### src/rtl/lfsr_bus_ctrl.sv
// Round-robin sequencer for the LFSR data slave: address, compare,
// capture strobe, timed bus drive and ack/err back to the requester.
module lfsr_bus_ctrl #(
    parameter int ADDR_W = 4,
    parameter int HOLD   = 2
) (
    input  logic              clk,
    input  logic              rst_n,
    input  logic [1:0]        req,
    input  logic [ADDR_W-1:0] addr0,
    input  logic [ADDR_W-1:0] addr1,
    input  logic              A_eq_Faddr,
    output logic [ADDR_W-1:0] a,
    output logic              q1_id,
    output logic              D_en,
    output logic              lfsr_step,
    output logic [1:0]        gnt,
    output logic [1:0]        ack,
    output logic [1:0]        err,
    output logic              busy
);

    typedef enum logic [2:0] {
        IDLE,
        ADDR,
        LOAD,
        DRIVE,
        MISS,
        DONE
    } state_t;

    localparam logic [3:0] CNT_LAST = 4'(HOLD - 1);

    state_t            state_q, state_d;
    logic [ADDR_W-1:0] a_q, a_d;
    logic              g_q, g_d;
    logic              rr_q, rr_d;
    logic [3:0]        cnt_q, cnt_d;
    logic              win;

    always_ff @(posedge clk or negedge rst_n) begin
        if (!rst_n) begin
            state_q <= IDLE;
            a_q     <= '0;
            g_q     <= 1'b0;
            rr_q    <= 1'b0;
            cnt_q   <= '0;
        end else begin
            state_q <= state_d;
            a_q     <= a_d;
            g_q     <= g_d;
            rr_q    <= rr_d;
            cnt_q   <= cnt_d;
        end
    end

    always_comb begin
        state_d = state_q;
        a_d     = a_q;
        g_d     = g_q;
        rr_d    = rr_q;
        cnt_d   = cnt_q;
        win     = 1'b0;
        unique case (state_q)
            IDLE: begin
                if (req != 2'b00) begin
                    // both requesting: the round-robin pointer decides
                    win     = (req == 2'b11) ? rr_q : req[1];
                    g_d     = win;
                    a_d     = win ? addr1 : addr0;
                    state_d = ADDR;
                end
            end
            ADDR: begin
                state_d = A_eq_Faddr ? LOAD : MISS;
            end
            LOAD: begin
                cnt_d   = CNT_LAST;
                state_d = DRIVE;
            end
            DRIVE: begin
                if (cnt_q == 4'd0) begin
                    state_d = DONE;
                end else begin
                    cnt_d = cnt_q - 4'd1;
                end
            end
            MISS: begin
                state_d = DONE;
            end
            DONE: begin
                rr_d    = ~g_q;
                state_d = IDLE;
            end
            default: begin
                state_d = IDLE;
            end
        endcase
    end

    logic [1:0] onehot;
    logic       active;
    logic       drv;

    assign onehot = g_q ? 2'b10 : 2'b01;
    assign active = (state_q != IDLE) && (state_q != DONE);
    assign drv    = (state_q == DRIVE);

    // outputs depend only on registered state, never on req/A_eq_Faddr
    assign a         = a_q;
    assign busy      = active;
    assign gnt       = active ? onehot : 2'b00;
    assign q1_id     = (state_q == LOAD);
    assign D_en      = drv;
    assign lfsr_step = drv && (cnt_q == CNT_LAST);
    assign ack       = (drv && (cnt_q == 4'd0)) ? onehot : 2'b00;
    assign err       = (state_q == MISS) ? onehot : 2'b00;

endmodule

### config.mk
export PLATFORM = asap7
export DESIGN_NAME = lfsr_bus_ctrl
export DESIGN_NICKNAME = d
export VERILOG_FILES = /design/src/rtl/lfsr_bus_ctrl.sv
export SDC_FILE = /design/constraint.sdc
export NUM_CORES = 1
export LEC_CHECK = 0
export BUFFER_PORTS_ARGS = -buffer_cell BUFx2_ASAP7_75t_R
export CAP_MARGIN = 5
export CORE_ASPECT_RATIO = 0.7
export CORE_MARGIN = 3
export CORE_UTILIZATION = 52
export CORNER = BC
export DETAILED_ROUTE_END_ITERATION = 8
export PLACE_DENSITY = 0.77
export SYNTH_ARGS = -nofsm -noshare
export SYNTH_HDL_FRONTEND = slang
export SYNTH_SLANG_ARGS = --single-unit
### constraint.sdc
# times in ps, capacitances in fF
create_clock -name clk -period 223 [get_ports clk]
set_input_delay 44.6 -clock clk [delete_from_list [all_inputs] [get_ports clk]]
set_output_delay 44.6 -clock clk [all_outputs]
set_load 0.5 [all_outputs]
==> impl_metrics.env, run 1 <==
export IMPL_post_cts_setup_buffer_count=1
export IMPL_num_rows=14
export IMPL_grt_util_m2=0.06796
export IMPL_worst_pin_slew_ps=43.30
export IMPL_end_kind="output pin"
export IMPL_min_period_ps=215.2
export IMPL_hp_class="in2async"
export IMPL_syn_area_um2=12.76
export IMPL_critical_path_max_fanout=4
export IMPL_synthArstFlopShare=1.000
export IMPL_fillers=115
export IMPL_p_seq_frac=0.270
export IMPL_busiest_layer="M2"
export IMPL_cts_inserted_buffers=3
export IMPL_synth_top_cell_by_area="DFFASRHQNx1"
export IMPL_cp_cell_sequence="AND4x2 > AND4x2 > AND2x2 > BUFx2"
export IMPL_gr_total_overflow=0
export IMPL_netlist_top_cells_count="DFFASRHQNx1 (13), INVx1 (13), AND2x2 (9), AND3x1 (8), AO21x1 (8)"
export IMPL_fin_nets=151
export IMPL_stdcell_area_um2=16.43
export IMPL_gp_congestion=0.4739
export IMPL_cts_htree_levels=1
export IMPL_rsz0062_at_grt="no"
export IMPL_area_growth_pct=28.80
export IMPL_cts_sinks=13
export IMPL_firstDrtPassIters=2
export IMPL_cts_root_buf="BUFx2"
export IMPL_vdd_drop_max_v=0.01324
export IMPL_pwr_share_clk=0.087
export IMPL_syn_area_per_cell_um2=0.1387
export IMPL_pin_count=27
export IMPL_cts_resized=0
export IMPL_grt_use_m3=0.04838
export IMPL_p_sw_w=0.0002322
export IMPL_grt_util_all_layers=0.03142
export IMPL_die_x_um=11.92
export IMPL_critPathTopFamily="simple AND/OR/NAND/NOR gates"
export IMPL_worst_r2r_path_depth=4
export IMPL_fin_crit_sh=0.9651
export IMPL_skew_ps=1.890
export IMPL_clk_latency_ps=31
export IMPL_vias=1008
export IMPL_required_ps=178
export IMPL_cp_depth=4
export IMPL_use_m4=0.02533
export IMPL_drc=0
export IMPL_yosysWarnings=1
export IMPL_clkTransAtPathRegs_ps=17
export IMPL_cts_tree="built"
export IMPL_die_h_um=10.14
export IMPL_synth_seq_area_share=0.3863
export IMPL_final_hold_viol_count=0
export IMPL_place_ws_ps=34.40
export IMPL_ys_flop_type="DFFASRHQNx1"
export IMPL_slowest_stage="DFFASRHQNx1"
export IMPL_grt_max_degree=14
export IMPL_maxSlewViolCount=0
export IMPL_post_dp_cell_area_um2=15.82
export IMPL_switching_share=0.3874
export IMPL_worstSetupPathType="reg2out"
export IMPL_synth_seq_cells=13
export IMPL_cap_violations=0
export IMPL_totalWireLength_um=304
export IMPL_drive_above_1_share=0.5109
export IMPL_regArea_um2=4.928
export IMPL_yosys_top_cells_area="DFFASRHQNx1 (39%), OA31x2 (6.9%), AND2x2 (6.2%)"
export IMPL_ctsLongestPathBuffers=2
export IMPL_hpwl_um=259.7
export IMPL_die_area_um2=120.9
export IMPL_port_buffers=26
export IMPL_grt_pass1_vias=919
export IMPL_outcome="finished, final reports clean"
export IMPL_postCtsHoldBufs=0
export IMPL_routedWlPerCell_um=1.842
export IMPL_slew_headroom=0.8647
export IMPL_hold_slack_ps=15.23
export IMPL_grt_pass1_wl_um=467
export IMPL_finalSetupViolations=0
export IMPL_cpMostUsedCell="AND4x2"
export IMPL_powerDensity_nw_per_um2=36480
export IMPL_path_buf_inv=1
export IMPL_power_leakage_nw=8.778
export IMPL_core_region_area_um2=22.25
export IMPL_setup_tns_final_ps=0
export IMPL_slowest_delay_ps=48
export IMPL_dr_first_iter_drc_count=19
export IMPL_vias_per_cell=6.109
export IMPL_power_internal_w=0.0003672
export IMPL_netlist_instances=92
export IMPL_multi_input_area_um2=6.692
export IMPL_timing_final_ws_setup_ps=7.774
export IMPL_crit_arrival_ps=171
export IMPL_start_util=0.5734
export IMPL_p_comb_frac=0.643
export IMPL_antenna_cells=0
export IMPL_yosysUniqueCellTypes=24
export IMPL_netlist_area_leader_share=0.3863
export IMPL_postRouteAntennaNets=0
export IMPL_startpoint_type="flop"
export IMPL_fmax_mhz=4646
## cell families (layout without fill, tap and decap cells)
kind of cell / count (synthesis) / in the layout / share of synthesized area
buf+inv: 17 / 50 / 0.08571
xor+xnor: 1 / 1 / 0.01257
simple gates: 35 / 35 / 0.2743
other cells: 1 / 13 / 0.003429
compound gates: 25 / 25 / 0.2377
flops: 13 / 13 / 0.3863
## registers in the layout (all words and copies together) (netlist names)
| signal | cells |
|---|---|
| state_q | 3 |
| a | 4 |
| g_q | 1 |
| rr_q | 1 |
| cnt_q | 4 |
## path summary, 6_finish.rpt
| kind | slack (ps) | startpoint | endpoint |
|---|---|---|---|
| min | 15 | rst_n | cnt_q[1] |
| min in group clk | 37 | addr0[0] | a[0] |
| max | 8 | cnt_q[3] | ack[1] |
| min reg2reg | 43 | rr_q | rr_q |
| max reg2reg | 74 | state_q[1] | a[2] |
| max in group asynchronous | 197 | rst_n | a[3] |
## final cells by class
| type | count | share of cell area |
|---|---|---|
| sequential | 13 | 0.2999 |
| multi-input combinational | 61 | 0.4073 |
| tap | 28 | 0.04969 |
| tie | 13 | 0.03461 |
| timing repair buffer | 33 | 0.1562 |
| clock buffer | 4 | 0.01775 |
| inverter | 13 | 0.03461 |
## power by group through the flow
stage	Sequential, W	Clock (W)	Combinational [W]
after global routing	0.000164	0.0000558	0.000406
after CTS	0.000168	0.0000530	0.000376
after floorplan	0.000169	0	0.000298
final	0.000162	0.0000519	0.000386
after detailed placement	0.000174	0	0.000366
after global placement	0.000173	0	0.000365
## metal layers
layer,share of wire,up-vias,wire length (um)
M7,0,-,0
M6,0,0,0
M5,0.079,0,24
M4,0.14,19,42
M3,0.40,70,122
M2,0.38,526,115
M1,-,393,-
## metrics by stage
stage | utilization | std cells | power [W]
final | 0.7385 | 165 | 0.0005994
after detailed placement | 0.7110 | 158 | 0.0005403
after CTS | 0.7280 | 163 | 0.0005967
after global placement | 0.7110 | 158 | 0.0005375
after floorplan | - | 104 | 0.0004667
after global routing | 0.7385 | 165 | 0.0006253
## placed cells by master (no fill, tap or decap), drive strengths merged
cell type / count
AND2: 9
NOR2: 1
OAI22: 1
AND4: 6
OA211: 1
OR2: 2
OA31: 4
AO32: 1
BUF: 37
DFFASRHQN: 13
AOI21: 4
OA21: 6
INV: 13
OR3: 3
AND3: 9
OR4: 1
XNOR2: 1
TIEHI: 13
AO21: 8
NAND2: 4
Power figures use the tool's default switching activity.
==> run 2, diff against run 1 <==
- CORE_UTILIZATION: 52 -> 25
- PLACE_DENSITY: 0.77 -> 0.43
==> run 2 against run 1 <==
Against the previous run:
- first-iteration DRC count down 21%
- hold slack improved by 1.1 ps
- wire length grew 5.6%
- power is 0.62% higher
- die area rose by 44%
- clock skew up 0.47 ps
- design area increased by 2.7%
- fmax down 1.2%
- sequential power about the same
- clock-buffer cell count unchanged
- setup slack got worse by 2.7 ps
- non-clock buffer count did not move
==> impl_metrics.env, run 2 (synthesis results as in run 1) <==
export IMPL_outcome="finished, final reports clean"
export IMPL_multi_input_area_um2=6.692
export IMPL_cts_tree="built"
export IMPL_min_period_ps=217.9
export IMPL_required_ps=178
export IMPL_stdcell_area_um2=16.87
export IMPL_worstSetupPathType="reg2out"
export IMPL_hold_slack_ps=16.36
export IMPL_drc=0
export IMPL_routedWlPerCell_um=1.793
export IMPL_die_x_um=14.54
export IMPL_core_region_area_um2=48.07
export IMPL_grt_pass1_vias=956
export IMPL_highest_layer="M5"
export IMPL_grt_pass1_wl_um=494
export IMPL_fmax_mhz=4589
export IMPL_cts_htree_levels=1
export IMPL_vias=984
export IMPL_m2_length_um=121
export IMPL_pin_count=27
export IMPL_layoutNonFillerInstCount=179
export IMPL_totalWireLength_um=321
export IMPL_die_area_um2=174.1
export IMPL_worst_r2r_path_depth=4
export IMPL_dr_first_iter_drc_count=15
export IMPL_finalSetupViolations=0
export IMPL_hpwl_um=263
export IMPL_end_kind="output pin"
export IMPL_die_h_um=11.98
export IMPL_postRouteAntennaNets=0
export IMPL_rsz0062_at_grt="yes"
export IMPL_startpoint_type="flop"
export IMPL_layout_common_cells="BUFx2 (28), INVx1 (13), DFFASRHQNx1 (13), TIEHIx1 (13), AND2x2 (9)"
export IMPL_cts_sinks=13
export IMPL_final_hold_viol_count=0
export IMPL_maxSlewViolCount=0
export IMPL_post_dp_cell_area_um2=16.23
export IMPL_final_common_cell="BUFx2"
export IMPL_drive_above_1_share=0.5109
export IMPL_cap_violations=0
export IMPL_gr_total_overflow=0
export IMPL_vdd_drop_max_v=0.007780
export IMPL_firstDrtPassIters=3
export IMPL_gp_congestion=0.4794
export IMPL_setup_tns_final_ps=0
export IMPL_crit_arrival_ps=173
export IMPL_powerDensity_nw_per_um2=35750
export IMPL_dp_cells=172
export IMPL_routed_wl_m4_um=49
export IMPL_skew_ps=2.363
export IMPL_cts_inserted_buffers=3
export IMPL_fin_nets=151
export IMPL_ctsLongestPathBuffers=2
export IMPL_slew_headroom=0.8596
export IMPL_grt_util_all_layers=0.02262
export IMPL_reg2reg_from="state_q[1]"
export IMPL_critical_path_max_fanout=6
export IMPL_start_util=0.2654
export IMPL_worst_r2r_setup_slack_ps=74
export IMPL_cts_root_buf="BUFx2"
export IMPL_area_growth_pct=32.22
export IMPL_regArea_um2=4.928
export IMPL_m3_length_um=115
export IMPL_r2r_end="a[0]"
export IMPL_antenna_cells=0
export IMPL_port_buffers=26
export IMPL_clkTransAtPathRegs_ps=18
export IMPL_clk_latency_ps=31
export IMPL_worst_pin_slew_ps=44.93
export IMPL_vias_per_cell=5.497
export IMPL_num_rows=21
export IMPL_hp_class="in2async"
export IMPL_fillers=247
export IMPL_power_leakage_nw=8.797
export IMPL_fin_crit_sh=0.9771
export IMPL_grt_max_degree=14
run 2: per-layer routing:
metal	up-vias	global-route usage
M7	-	0
M4	19	0.02357
M5	0	0.01424
M2	513	0.04613
M3	59	0.03067
M6	0	0
M1	393	-
run 2: worst max-delay path, cell delays in order (launching register included):
cell and delay [ps]:
DFFASRHQNx1 56, AND4x2 30, AND4x2 28, AND2x2 16, BUFx3 12
run 2: stage by stage:
step | util | worst slack (ps) | total power [W]
floorplan | - | 49.10 | 0.0004667
global placement | 0.3376 | 35.34 | 0.0005453
detailed placement | 0.3376 | 34.39 | 0.0005420
CTS | 0.3461 | 0.2626 | 0.0006006
global route | 0.3509 | -1.735 | 0.0006328
finish | 0.3509 | 5.106 | 0.0006031
run 2: worst max-delay path by stage:
| stage | startpoint | endpoint | slack, ps |
|---|---|---|---|
| 2_1_floorplan | cnt_q[1] | ack[0] | 49 |
| 3_3_place_gp | cnt_q[0] | ack[0] | 35 |
| 3_5_place_dp | cnt_q[0] | ack[0] | 34 |
| 4_1_cts | cnt_q[0] | ack[0] | 0.3 |
| 5_1_grt | cnt_q[0] | ack[1] | -2 |
| 6_report | cnt_q[0] | ack[1] | 5 |
run 2: where the power goes:
group	internal (W)	switching, W	leakage (nW)
clock network	0.0000238	0.0000280	0.174
logic	0.000208	0.000178	7.12
registers	0.000140	0.0000256	1.50
total	0.000371	0.000232	8.80
run 2: area by class of cell:
class | count | area share
clock buffers | 4 | 0.01729
inverters | 13 | 0.03371
multi-input cells | 61 | 0.3967
flip-flops and latches | 13 | 0.2921
well taps | 42 | 0.07260
tie cells | 13 | 0.03371
repair buffers | 33 | 0.1538
run 2: timing repair:
action                                  4_1_cts  5_1_grt
cloned                                        0        0
resized for setup                             2        0
endpoints found under the setup margin        2        7
hold buffers                                  0        0
endpoints found under the hold margin         0        0
setup buffers                                 1        2
pin swaps                                     1        2
